--- config.mk ---
export PLATFORM = asap7
export DESIGN_NAME = sram_1mx8_ctrl
export DESIGN_NICKNAME = d
export VERILOG_FILES = /design/src/rtl/sram_1mx8_ctrl.sv
export SDC_FILE = /design/constraint.sdc
export NUM_CORES = 1
export LEC_CHECK = 0
export ABC_AREA = 1
export BUFFER_PORTS_ARGS = -buffer_cell BUFx2_ASAP7_75t_R
export CAP_MARGIN = 20
export CORE_AREA = 0.5 0.5 8.8 9
export CORNER = TC
export DETAILED_ROUTE_END_ITERATION = 12
export DIE_AREA = 0 0 9.3 9.5
export GPL_ROUTABILITY_DRIVEN = 0
export PLACE_DENSITY = 0.8
export REMOVE_ABC_BUFFERS = 1
export SYNTH_ARGS = -nofsm -noshare
export SYNTH_HDL_FRONTEND = slang
export SYNTH_SLANG_ARGS = --single-unit
--- constraint.sdc ---
# times in ps, capacitances in fF
create_clock -name i_clk -period 280 [get_ports i_clk]
set_input_delay 56 -clock i_clk [delete_from_list [all_inputs] [get_ports i_clk]]
set_output_delay 56 -clock i_clk [all_outputs]
set_load 0.5 [all_outputs]
--- src/rtl/sram_1mx8_ctrl.sv ---
// Single-access sequencer for an external 1Mx8 asynchronous SRAM.
// Runs SETUP -> ACCESS (WAIT_CYCLES) -> HOLD per access with fully registered bus outputs.
module sram_1mx8_ctrl #(
    parameter int unsigned WAIT_CYCLES = 2
) (
    input  logic        i_clk,
    input  logic        i_rst,
    input  logic        i_req,
    input  logic        i_we,
    input  logic [19:0] i_addr,
    input  logic [7:0]  i_wdata,
    output logic        o_ready,
    output logic        o_done,
    output logic [7:0]  o_rdata,
    output logic [19:0] o_sram_addr,
    output logic        o_sram_ce_n,
    output logic        o_sram_oe_n,
    output logic        o_sram_we_n,
    output logic [7:0]  o_sram_dq_out,
    output logic        o_sram_dq_oe,
    input  logic [7:0]  i_sram_dq_in
);

    localparam logic [3:0] WaitLoad = 4'(WAIT_CYCLES);

    if (WAIT_CYCLES == 0 || WAIT_CYCLES > 15) begin : g_bad_wait_cycles
        $error("sram_1mx8_ctrl: WAIT_CYCLES must be in 1..15");
    end

    typedef enum logic [1:0] {
        StIdle,
        StSetup,
        StAccess,
        StHold
    } state_e;

    state_e      r_state;
    logic [3:0]  r_wait;
    logic        r_we;
    logic        r_ready;
    logic        r_done;
    logic [7:0]  r_rdata;
    logic [19:0] r_addr;
    logic        r_ce_n;
    logic        r_oe_n;
    logic        r_we_n;
    logic [7:0]  r_dq_out;
    logic        r_dq_oe;

    // Each state's bus values are loaded on the edge that enters it, so every pin is a flop.
    always_ff @(posedge i_clk or posedge i_rst) begin
        if (i_rst) begin
            r_state  <= StIdle;
            r_wait   <= 4'd0;
            r_we     <= 1'b0;
            r_ready  <= 1'b1;
            r_done   <= 1'b0;
            r_rdata  <= 8'h00;
            r_addr   <= 20'h00000;
            r_ce_n   <= 1'b1;
            r_oe_n   <= 1'b1;
            r_we_n   <= 1'b1;
            r_dq_out <= 8'h00;
            r_dq_oe  <= 1'b0;
        end else begin
            r_done <= 1'b0;
            unique case (r_state)
                StIdle: begin
                    if (i_req) begin
                        r_we    <= i_we;
                        r_addr  <= i_addr;
                        r_ready <= 1'b0;
                        r_ce_n  <= 1'b0;
                        r_oe_n  <= i_we;
                        r_dq_oe <= i_we;
                        if (i_we) begin
                            r_dq_out <= i_wdata;
                        end
                        r_state <= StSetup;
                    end
                end
                StSetup: begin
                    // Address has been stable for a full cycle before WE# falls.
                    r_wait <= WaitLoad;
                    if (r_we) begin
                        r_we_n <= 1'b0;
                    end
                    r_state <= StAccess;
                end
                StAccess: begin
                    if (r_wait == 4'd1) begin
                        r_wait <= 4'd0;
                        r_ce_n <= 1'b1;
                        r_oe_n <= 1'b1;
                        r_we_n <= 1'b1;
                        r_done <= 1'b1;
                        if (!r_we) begin
                            r_rdata <= i_sram_dq_in;
                        end
                        r_state <= StHold;
                    end else begin
                        r_wait <= r_wait - 4'd1;
                    end
                end
                StHold: begin
                    // Write data is still driven here to cover the part's data hold time.
                    r_dq_oe <= 1'b0;
                    r_ready <= 1'b1;
                    r_state <= StIdle;
                end
                default: begin
                    r_state <= StIdle;
                end
            endcase
        end
    end

    assign o_ready       = r_ready;
    assign o_done        = r_done;
    assign o_rdata       = r_rdata;
    assign o_sram_addr   = r_addr;
    assign o_sram_ce_n   = r_ce_n;
    assign o_sram_oe_n   = r_oe_n;
    assign o_sram_we_n   = r_we_n;
    assign o_sram_dq_out = r_dq_out;
    assign o_sram_dq_oe  = r_dq_oe;

endmodule

Yosys cells after proc, flatten, opt, wreduce, memory -nomap -nowiden

Cells that the tools add are included.
Widths: inputs -> output; s select.

Eq/ne operators: 7
Mux-type cells: 16
Reductions and logical operators: 11
Bitwise logic cells: 1
Add/sub/neg operators: 1

Operators by type and width:

| kind                | count |
|---|---|
| $reduce_and 3->1    | 4 |
| $pmux 1 s2          | 5 |
| $pmux 2 s4          | 1 |
| $pmux 4 s2          | 1 |
| $mux 1              | 6 |
| $ne 2x2->1 const B  | 3 |
| $reduce_and 2->1    | 3 |
| $reduce_bool 2->1   | 3 |
| $eq 2x2->1 const B  | 2 |
| $eq 4x1->1 const B  | 1 |
| $mux 2              | 2 |
| $mux 4              | 1 |
| $sub 4x1->4 const B | 1 |
| $eq 2x1->1 const B  | 1 |
| $logic_not 2->1     | 1 |
| $not 1->1           | 1 |

Input port bits: 40
Bits in registers: 49
Logic and storage cells: 48
Output and inout bits: 42

Logic depth before layout (Yosys ltp)

Gate-level depths: netlist (run 1).

Depth after elaboration: 3
Gate-level depth with buffers: 6
Depth with buffers taken out: 6

Worst setup path after synthesis (run 1)

Ideal clock, no wire load.

Kind: register -> register
From: register r_state[0]
To: register r_dq_out[0] (netlist: o_sram_dq_out[0])
Path slack: 56.0 ps
Data required time: 255.8 ps
Stages on the path, launching flop included: 6
Library setup time: 24.2 ps
Buffers on the path: 2
Clock period less this slack: 224.0 ps
Data arrival time: 199.8 ps
Cells stage by stage: DFFASRHQNx1 > AND3x1 > BUFx6f > NAND2x2 > BUFx12f > AOI21x1

Word-level cells in the longest chain between the ends: 2

RTL lines:

| what                       | RTL line | source |
|---|---|---|
| start: declaration         | 37       | `state_e r_state;` |
| start signal: assignment   | 53       | `r_state <= StIdle;` |
| start signal: assignment   | 79       | `r_state <= StSetup;` |
| start signal: assignment   | 88       | `r_state <= StAccess;` |
| $logic_not 2->1            | 67       | `unique case (r_state)` |
| $reduce_and 3->1 (no line) | -        |  |
| end signal: assignment     | 77       | `r_dq_out <= i_wdata;` |
| end: declaration           | 47       | `logic [7:0] r_dq_out;` |

No other way between the ends.
A chain may end at the register's enable or synchronous reset.

Worst setup path in the final report (run 1)

From: register r_state[1]
To: register r_addr[11] (netlist: o_sram_addr[11])

Word-level cells in the longest chain between the ends: 2

RTL lines:

| what                       | RTL line | source |
|---|---|---|
| $logic_not 2->1            | 67       |  |
| $reduce_and 2->1 (no line) | -        |  |
| end signal: assignment     | 71       | `r_addr <= i_addr;` |
| end: declaration           | 43       | `logic [19:0] r_addr;` |

No other way between the ends.

==> flow_summary.json, run 1 <==
{
  "ys_ff_latch": 49,
  "die_x_microns": 9.30,
  "synth_top_area_share_pct": 55.8,
  "clock_latency_ps": 56,
  "p_switching_uw": 350,
  "cts_tree": "built",
  "final_cell_mix": "BUFx2, INVx1, DFFASRHQNx1, TIEHIx1, NOR2x1",
  "fillCellCount": 394,
  "syn_inst": 223,
  "finalInstanceArea_sq_um": 43.3,
  "intPower_uw": 583,
  "placed_cells": 411,
  "critPathMaxStageDelay_ps": 74,
  "nets": 396,
  "finalSetupViolations": 0,
  "worst_pin_slew_ps": 144,
  "fp.dieH_microns": 9.50,
  "path_clk_slew_ps": 40,
  "port_buffers": 81,
  "core_sq_um": 68.7,
  "hpwl_microns": 427,
  "holdCritStartpoint": "i_wdata[3]",
  "instances_no_fill": 418,
  "die_area_sq_um": 88.4,
  "min_period_ps": 231,
  "path_cells": "AND3x1 > BUFx6f > NOR2x1 > AO21x1",
  "slew_headroom_pct": 55.0,
  "multi_input_area_sq_um": 11.3,
  "grt_pass1_vias": 2289,
  "yosysWarnings": 1,
  "num_vias": 2271,
  "swShare_pct": 37.5,
  "seqPwrFrac_pct": 44.2,
  "postRouteAntennaNets": 0,
  "rsz0062_at_grt": "false",
  "antennaDiodeCount": 0,
  "syn_avg_cell_area_sq_um": 0.149,
  "seqCellArea_sq_um": 18.6,
  "worstSetupStartpointType": "flop",
  "postCtsHoldBufs": 0,
  "clockBufferDepth": 2,
  "hp-class": "input pin to flop",
  "reg2reg_slack_ps": 49,
  "cts_buffers": 5,
  "grtUsageTotal_pct": 8.28,
  "grt_overflow": 0,
  "cts_root_buf": "BUFx2",
  "status": "finished clean",
  "cp.required_ps": 330,
  "drc": 0,
  "worstPathArrival_ps": 281,
  "p_per_area_nw_per_um2": 21600,
  "worst_slack_ps": 49.0,
  "cts_setup_buffers": 0,
  "route.m3.wl_microns": 267,
  "wl_m2_microns": 191,
  "criticalPathCategory": "flop to flop",
  "whs_endpoint": "o_sram_dq_out[3]",
  "grt_pass1_wl_microns": 940,
  "cp_max_fo": 45,
  "synth_area_sq_um": 33.3,
  "r2r_start": "r_state[1]",
  "cp-end-kind": "flop",
  "wl_microns": 545,
  "post_dp_cell_area_sq_um": 42.7,
  "crit_buf_inv": 1,
  "viasPerCell": 5.43,
  "yosysTopAreaCell": "DFFASRHQNx1",
  "first_iter_violations": 51,
  "combPwrFrac_pct": 45.9,
  "cpLargestDelayFamily": "flip-flops",
  "finalClockSkew_ps": 6.25,
  "slowest_stage": "DFFASRHQNx1",
  "layout-drive-gt1-share_pct": 28.1,
  "cts_resized": 0,
  "r2r_end": "o_sram_addr[11]",
  "wl_m4_microns": 49,
  "rr_worst_depth": 4,
  "clkPwrFrac_pct": 9.9,
  "rows": 31,
  "final_common_cell": "BUFx2",
  "area_delta_synth_final_pct": 29.9,
  "finalHoldViolations": 0,
  "synthDistinctLibCells": 20,
  "start_util_pct": 48.5,
  "synth_area_leaders": "DFFASRHQNx1, NOR2x1, INVx1, AO21x1, OAI21x1",
  "cts_num_sinks": 49,
  "pre_cts_slack_ps": 54.9,
  "power.leakage_uw": 0.0256,
  "wl_per_cell_microns": 1.30,
  "boundaryPins": 82,
  "cap_violations": 0,
  "dr.pass1.iters": 3,
  "grt_start_max_net_pins": 46,
  "htreeDepth": 2,
  "slew_viol_final": 0,
  "peakVddDrop_uv": 4790,
  "final_min_period_over_clock_period_pct": 82.5,
  "min_path_cells": 3,
  "synth-seq-area-share_pct": 55.8,
  "max_freq_ghz": 4.33
}
-- metrics by stage --
step,utilization [%],TNS (ps),total power (uW),hold slack (ps)
4_1_cts,63.0,0,940,10.2
5_1_grt,63.0,0,973,6.50
3_3_place_gp,62.1,0,844,57.0
3_5_place_dp,62.1,0,851,57.9
2_1_floorplan,-,-2597,707,55.6
6_report,63.0,0,933,11.3
-- cell usage after synthesis --
| master | instances |
|---|---|
| INVx2 | 2 |
| INVx1 | 52 |
| AOI22x1 | 1 |
| BUFx6f | 3 |
| NOR2x1 | 34 |
| DFFASRHQNx1 | 49 |
| TIEHIx1 | 1 |
| OAI21x1 | 13 |
| AO21x1 | 25 |
| BUFx2 | 2 |
| NAND3x1 | 8 |
| AND3x1 | 3 |
| NAND2x2 | 3 |
| BUFx12f | 1 |
| BUFx3 | 2 |
| AND2x2 | 1 |
| NAND2x1 | 12 |
| NOR3x1 | 1 |
| AO22x1 | 1 |
| AOI21x1 | 9 |
-- power groups by stage --
stage / Sequential (uW) / Combinational [uW] / Clock (uW)
2_1_floorplan: 424 / 283 / 0
3_3_place_gp: 420 / 424 / 0
3_5_place_dp: 420 / 431 / 0
6_report: 412 / 428 / 92.7
4_1_cts: 413 / 432 / 94.9
5_1_grt: 419 / 454 / 101
-- final cells by class --
| type | instances | area share [%] |
|---|---|---|
| clock buffer | 7 | 1.41 |
| inverter | 54 | 5.56 |
| multi-input combinational | 111 | 26.1 |
| sequential | 49 | 42.9 |
| tap | 62 | 4.18 |
| tie | 49 | 4.95 |
| timing repair buffer | 86 | 14.9 |
-- cell families after synthesis --
logic type / count (synthesis) / synth area share [%]
buf+inv: 62 / 10.2
flops: 49 / 55.8
other cells: 1 / 0.131
simple gates: 62 / 18.8
compound gates: 49 / 15.1
-- sequential cells by signal (all words and copies together) (netlist names) --
signal	flops
o_done	1
o_rdata	8
o_ready	1
o_sram_addr	20
o_sram_ce_n	1
o_sram_dq_oe	1
o_sram_dq_out	8
o_sram_oe_n	1
o_sram_we_n	1
r_state	2
r_wait	4
r_we	1
-- worst reg2reg max path, stage delays in order (launching register included) --
cell	delay, ps
DFFASRHQNx1	74
AND3x1	42
BUFx6f	37
NOR2x1	46
AO21x1	26
-- routing by layer --
layer,vias to the layer above,share of wire (%),GRT usage [%]
M7,-,0,0
M6,0,0,0
M2,1188,35,16.6
M4,58,9.0,3.04
M5,0,6.8,3.72
M1,884,-,-
M3,141,49,17.3
-- worst max path at each step --
stage | startpoint | end | depth (start not counted)
floorplan | r_state[0] | o_sram_dq_out[0] | 4
global placement | i_req | o_sram_oe_n | 5
detailed placement | i_req | o_sram_oe_n | 5
CTS | r_state[1] | o_sram_oe_n | 4
global route | r_state[1] | o_sram_oe_n | 6
finish | r_state[1] | o_sram_addr[11] | 4
Note: power is estimated with default switching activity, not from simulation.
==> run 2: changes to the inputs <==
CORE_AREA = 0.5 0.5 9.1 9.3   (was 0.5 0.5 8.8 9)
DIE_AREA = 0 0 9.6 9.8   (was 0 0 9.3 9.5)
PLACE_DENSITY = 0.79   (was 0.8)
clock period = 189 ps   (was 280 ps; I/O delays follow)
==> run 2 against run 1 <==
  * The flow now finishes with violations (setup timing)
  * Largest cell class unchanged
  * Clock skew shrank 0.10 ps
  * Fmax up 9.9%
  * Register-to-register slack got worse by 70 ps
  * Critical path type unchanged
==> flow_summary.json, run 2 (same netlist as run 1, synthesis figures left out) <==
{
  "cts_buffers": 5,
  "nets": 503,
  "rr_worst_depth": 7,
  "wl_m2_microns": 235,
  "final_common_cell": "BUFx3",
  "postRouteAntennaNets": 0,
  "wl_m4_microns": 62,
  "fp.dieH_microns": 9.80,
  "hpwl_microns": 460,
  "finalClockSkew_ps": 6.15,
  "worst_pin_slew_ps": 68.2,
  "status": "finished, violations left",
  "route.m3.wl_microns": 383,
  "power_uw": 1830,
  "p_switching_uw": 637,
  "swShare_pct": 34.7,
  "die_x_microns": 9.60,
  "power.leakage_uw": 0.0402,
  "final_min_period_over_clock_period_pct": 111,
  "port_buffers": 81,
  "r2r_end": "o_rdata[2]",
  "finalSetupViolations": 80,
  "cp-end-kind": "flop",
  "placed_cells": 431,
  "largest_reg_flops": 20,
  "clkPwrFrac_pct": 9.4,
  "grtUsageTotal_pct": 9.68,
  "die_area_sq_um": 94.1,
  "num_vias": 2774,
  "final_cell_mix": "BUFx3, BUFx2, DFFASRHQNx1, TIEHIx1, INVx1",
  "cts_tree": "built",
  "combPwrFrac_pct": 58.0,
  "seqPwrFrac_pct": 32.6,
  "instances_no_fill": 528,
  "reg2reg_slack_ps": -21,
  "cap_violations": 0,
  "core_sq_um": 73.7,
  "drc": 0,
  "hp-class": "input pin to async pin",
  "wl_per_cell_microns": 1.34,
  "viasPerCell": 5.25,
  "r2r_start": "r_state[1]",
  "cts_num_sinks": 49,
  "area_delta_synth_final_pct": 62.5,
  "slew_viol_final": 0,
  "peakVddDrop_uv": 7930,
  "fillCellCount": 345,
  "dr.pass1.iters": 2,
  "finalHoldViolations": 0,
  "intPower_uw": 1200,
  "grt_pass1_vias": 2835,
  "htreeDepth": 2,
  "start_util_pct": 45.2,
  "worstSetupStartpointType": "flop",
  "cts_root_buf": "BUFx2",
  "layout-drive-gt1-share_pct": 47.8,
  "grt_start_max_net_pins": 27,
  "first_iter_violations": 51,
  "rows": 32,
  "criticalPathCategory": "flop to flop",
  "grt_pass1_wl_microns": 1180,
  "max_freq_ghz": 4.76,
  "cp_max_fo": 7,
  "violations": "setup timing",
  "worstPathArrival_ps": 251,
  "clockBufferDepth": 2,
  "slew_headroom_pct": 78.7,
  "p_per_area_nw_per_um2": 33900,
  "worst_slack_ps": -21.2,
  "path_clk_slew_ps": 45,
  "antennaDiodeCount": 0,
  "boundaryPins": 82,
  "grt_overflow": 0,
  "min_period_ps": 210,
  "wl_microns": 708,
  "clock_latency_ps": 57,
  "rsz0062_at_grt": "true",
  "cp.required_ps": 230
}
run 2: cell count changes in the layout (fill, tap and decap cells not counted), sizes merged:
cell	delta
NAND2	+2
BUF	+105
INV	+1
run 2: worst max path at each step:
stage                     startpoint                to  slack, ps  depth (start not counted)
after CTS                 r_state[1]        o_rdata[2]        -19                          7
after global placement    r_state[1]         r_wait[3]        -13                          8
after detailed placement  r_state[1]        o_rdata[2]        -17                          7
after floorplan           r_state[0]  o_sram_dq_out[0]       -224                          4
after global routing      r_state[1]        o_rdata[6]        -27                          7
final                     r_state[1]        o_rdata[2]        -21                          7
run 2: stage by stage:
stage / setup TNS (ps) / hold slack (ps) / setup WS, ps / area, sq um / util [%]
final: -877 / 2.41 / -21.2 / 54.2 / 73.5
after global routing: -1412 / 0.356 / -27.1 / 54.2 / 73.5
after CTS: -834 / 2.37 / -18.7 / 52.8 / 71.7
after detailed placement: -522 / 55.6 / -16.7 / 44.5 / 60.4
after global placement: -396 / 54.8 / -12.7 / 44.5 / 60.4
after floorplan: -6260 / 43.7 / -224 / 34.4 / -
run 2: power groups by stage:
stage	combinational, uW	clock (uW)	sequential, uW
2_1_floorplan	419	0	629
3_3_place_gp	700	0	615
3_5_place_dp	709	0	617
4_1_cts	992	175	596
5_1_grt	1120	181	606
6_report	1060	172	599
run 2: what timing repair did:
| action | CTS | global route |
|---|---|---|
| setup buffers | 36 | 14 |
| hold buffers | 37 | 0 |
| endpoints found under the setup margin | 87 | 90 |
| gates resized for setup | 61 | 3 |
| endpoints found under the hold margin | 48 | 0 |
| pin swaps | 5 | 2 |
| gates cloned | 2 | 0 |
run 2: critical path: stages, from the launching register on:
cell	delay, ps
DFFASRHQNx1	68
BUFx3	26
INVx3	10
NAND2x2	13
NOR3x1	22
BUFx6f	28
NAND3x1	13
NAND2x1	12
run 2: area by class of cell:
cell class | count | area, sq um | share of cell area, %
inverters | 54 | 2.55 | 4.71
multi-input cells | 113 | 11.9 | 21.9
well taps | 64 | 1.87 | 3.45
repair buffers | 191 | 16.3 | 30.0
tie cells | 49 | 2.14 | 3.96
clock inverters | 1 | 0.0875 | 0.162
flip-flops and latches | 49 | 18.6 | 34.3
clock buffers | 7 | 0.773 | 1.43
run 2: routing by layer:
| layer | part of all wire [%] | track usage, % |
|---|---|---|
| M2 | 33 | 21.3 |
| M3 | 54 | 20.9 |
| M4 | 8.8 | 2.38 |
| M5 | 3.7 | 2.54 |
| M6 | 0 | 0 |
| M7 | 0 | 0 |
==> run 3: changes to the inputs <==
CORE_AREA = 0.5 0.5 8.8 9   (was 0.5 0.5 9.1 9.3)
DIE_AREA = 0 0 9.3 9.5   (was 0 0 9.6 9.8)
HOLD_SLACK_MARGIN = 15.0   (was unset)
PLACE_DENSITY = 0.8   (was 0.79)
clock period = 220 ps   (was 189 ps; I/O delays follow)
==> run 3 against run 2 <==
  * The flow now finishes without violations
  * Critical path depth fell by 4
  * Combinational power fell by 44%
  * Design area fell by 10%
  * Largest power group unchanged
  * Highest routed layer unchanged
==> flow_summary.json, run 3 (same netlist as run 1, synthesis figures left out) <==
{
  "status": "finished clean",
  "final_common_cell": "BUFx2",
  "top_layer_used": "M5",
  "max_freq_ghz": 4.57,
  "rsz0062_at_grt": "true",
  "clock_latency_ps": 56,
  "htreeDepth": 2,
  "largest_reg_flops": 20,
  "die_area_sq_um": 88.4,
  "antennaDiodeCount": 0,
  "worst_pin_slew_ps": 111,
  "worstPathArrival_ps": 257,
  "first_iter_violations": 37,
  "crit_buf_inv": 1,
  "holdWs_ps": 17.1,
  "port_buffers": 81,
  "power_uw": 1250,
  "slew_viol_final": 0,
  "min_period_ps": 219,
  "grt_pass1_vias": 2381,
  "start_util_pct": 48.5,
  "fin_tns_setup_ps": 0,
  "clockBufferDepth": 2,
  "cts_buffers": 5,
  "worstSetupStartpointType": "flop",
  "path_cells": "AND3x1 > BUFx10 > AO21x1",
  "finalClockSkew_ps": 6.20,
  "critPathMaxStageDelay_ps": 73,
  "slowest_stage": "DFFASRHQNx1",
  "cp.required_ps": 258,
  "cts_tree": "built",
  "die_x_microns": 9.30,
  "p_per_area_nw_per_um2": 25600,
  "wl_per_cell_microns": 1.36,
  "wl_m2_microns": 215,
  "viasPerCell": 5.40,
  "drc": 0,
  "layout-drive-gt1-share_pct": 39.5,
  "wl_microns": 658,
  "slew_headroom_pct": 65.2,
  "area_delta_synth_final_pct": 46.0,
  "final_min_period_over_clock_period_pct": 99.5,
  "wl_m4_microns": 55,
  "core_sq_um": 68.7,
  "route.m3.wl_microns": 348,
  "cp_max_fo": 45,
  "hp-class": "input pin to flop",
  "peakVddDrop_uv": 7570,
  "grt_start_max_net_pins": 46,
  "finalSetupViolations": 0,
  "multi_input_area_sq_um": 11.4,
  "cp-end-kind": "flop",
  "grtUsageTotal_pct": 9.01,
  "seqCellArea_sq_um": 18.6,
  "path_clk_slew_ps": 40,
  "fp.dieH_microns": 9.50,
  "nets": 462,
  "num_vias": 2618,
  "fillCellCount": 379,
  "power.leakage_uw": 0.0315,
  "final_cell_mix": "BUFx2, INVx1, DFFASRHQNx1, TIEHIx1, NOR2x1",
  "rows": 31,
  "finalHoldViolations": 0,
  "dr.pass1.iters": 2,
  "utilization_pct": 70.8,
  "cap_violations": 0,
  "grt_overflow": 0,
  "hpwl_microns": 448,
  "cpLargestDelayFamily": "flip-flops",
  "cts_root_buf": "BUFx2",
  "boundaryPins": 82,
  "grt_pass1_wl_microns": 1010,
  "criticalPathCategory": "flop to flop",
  "cts_num_sinks": 49,
  "postRouteAntennaNets": 0
}
run 3: metrics by stage:
stage / area (sq um) / std cells / worst slack (ps)
2_1_floorplan: 34.4 / 263 / -193
3_3_place_gp: 43.4 / 416 / 1.19
3_5_place_dp: 43.4 / 416 / -2.34
4_1_cts: 47.1 / 464 / 0.821
5_1_grt: 48.7 / 485 / -3.06
6_report: 48.7 / 485 / 1.09
run 3: worst register-to-register path, stage by stage (launching register included):
cell	delay, ps
DFFASRHQNx1	73
AND3x1	42
BUFx10	39
AO21x1	47
run 3: final cells by class:
class	instances	area share (%)
Sequential cell	49	38.2
Clock buffer	7	1.26
Tie cell	49	4.41
Timing Repair Buffer	151	23.9
Inverter	54	5.00
Multi-Input combinational cell	112	23.4
Tap cell	62	3.72
Clock inverter	1	0.150
run 3: what timing repair did:
| item | 4_1_cts | 5_1_grt |
|---|---|---|
| hold buffers | 40 | 19 |
| resized for setup | 2 | 2 |
| pin swaps | 1 | 2 |
| hold endpoints to repair | 56 | 19 |
| cloned | 0 | 1 |
| setup buffers | 0 | 1 |
| setup endpoints to repair | 3 | 9 |
run 3: per-layer routing:
layer  up-vias  track usage [%]
M3         182             19.1
M1        1018                -
M5           0             4.16
M7           -                0
M4          55             2.53
M2        1363             18.3
M6           0                0
run 3: final timing paths:
kind	startpoint	to	slack, ps	depth (start not counted)
max in group asynchronous	i_rst	o_sram_addr[3]	125	4
min in group asynchronous	i_rst	o_rdata[7]	22	3
setup / recovery	r_state[1]	o_sram_addr[7]	1	3
hold reg to reg	o_sram_we_n	o_sram_we_n	55	1
setup reg to reg	r_state[1]	o_sram_addr[7]	1	3
hold / removal	i_wdata[4]	o_sram_dq_out[4]	17	4
run 3: report_power, final:
part	internal, uW	switching [uW]
Clock	44.8	78.7
Sequential	441	84.3
Combinational	290	307
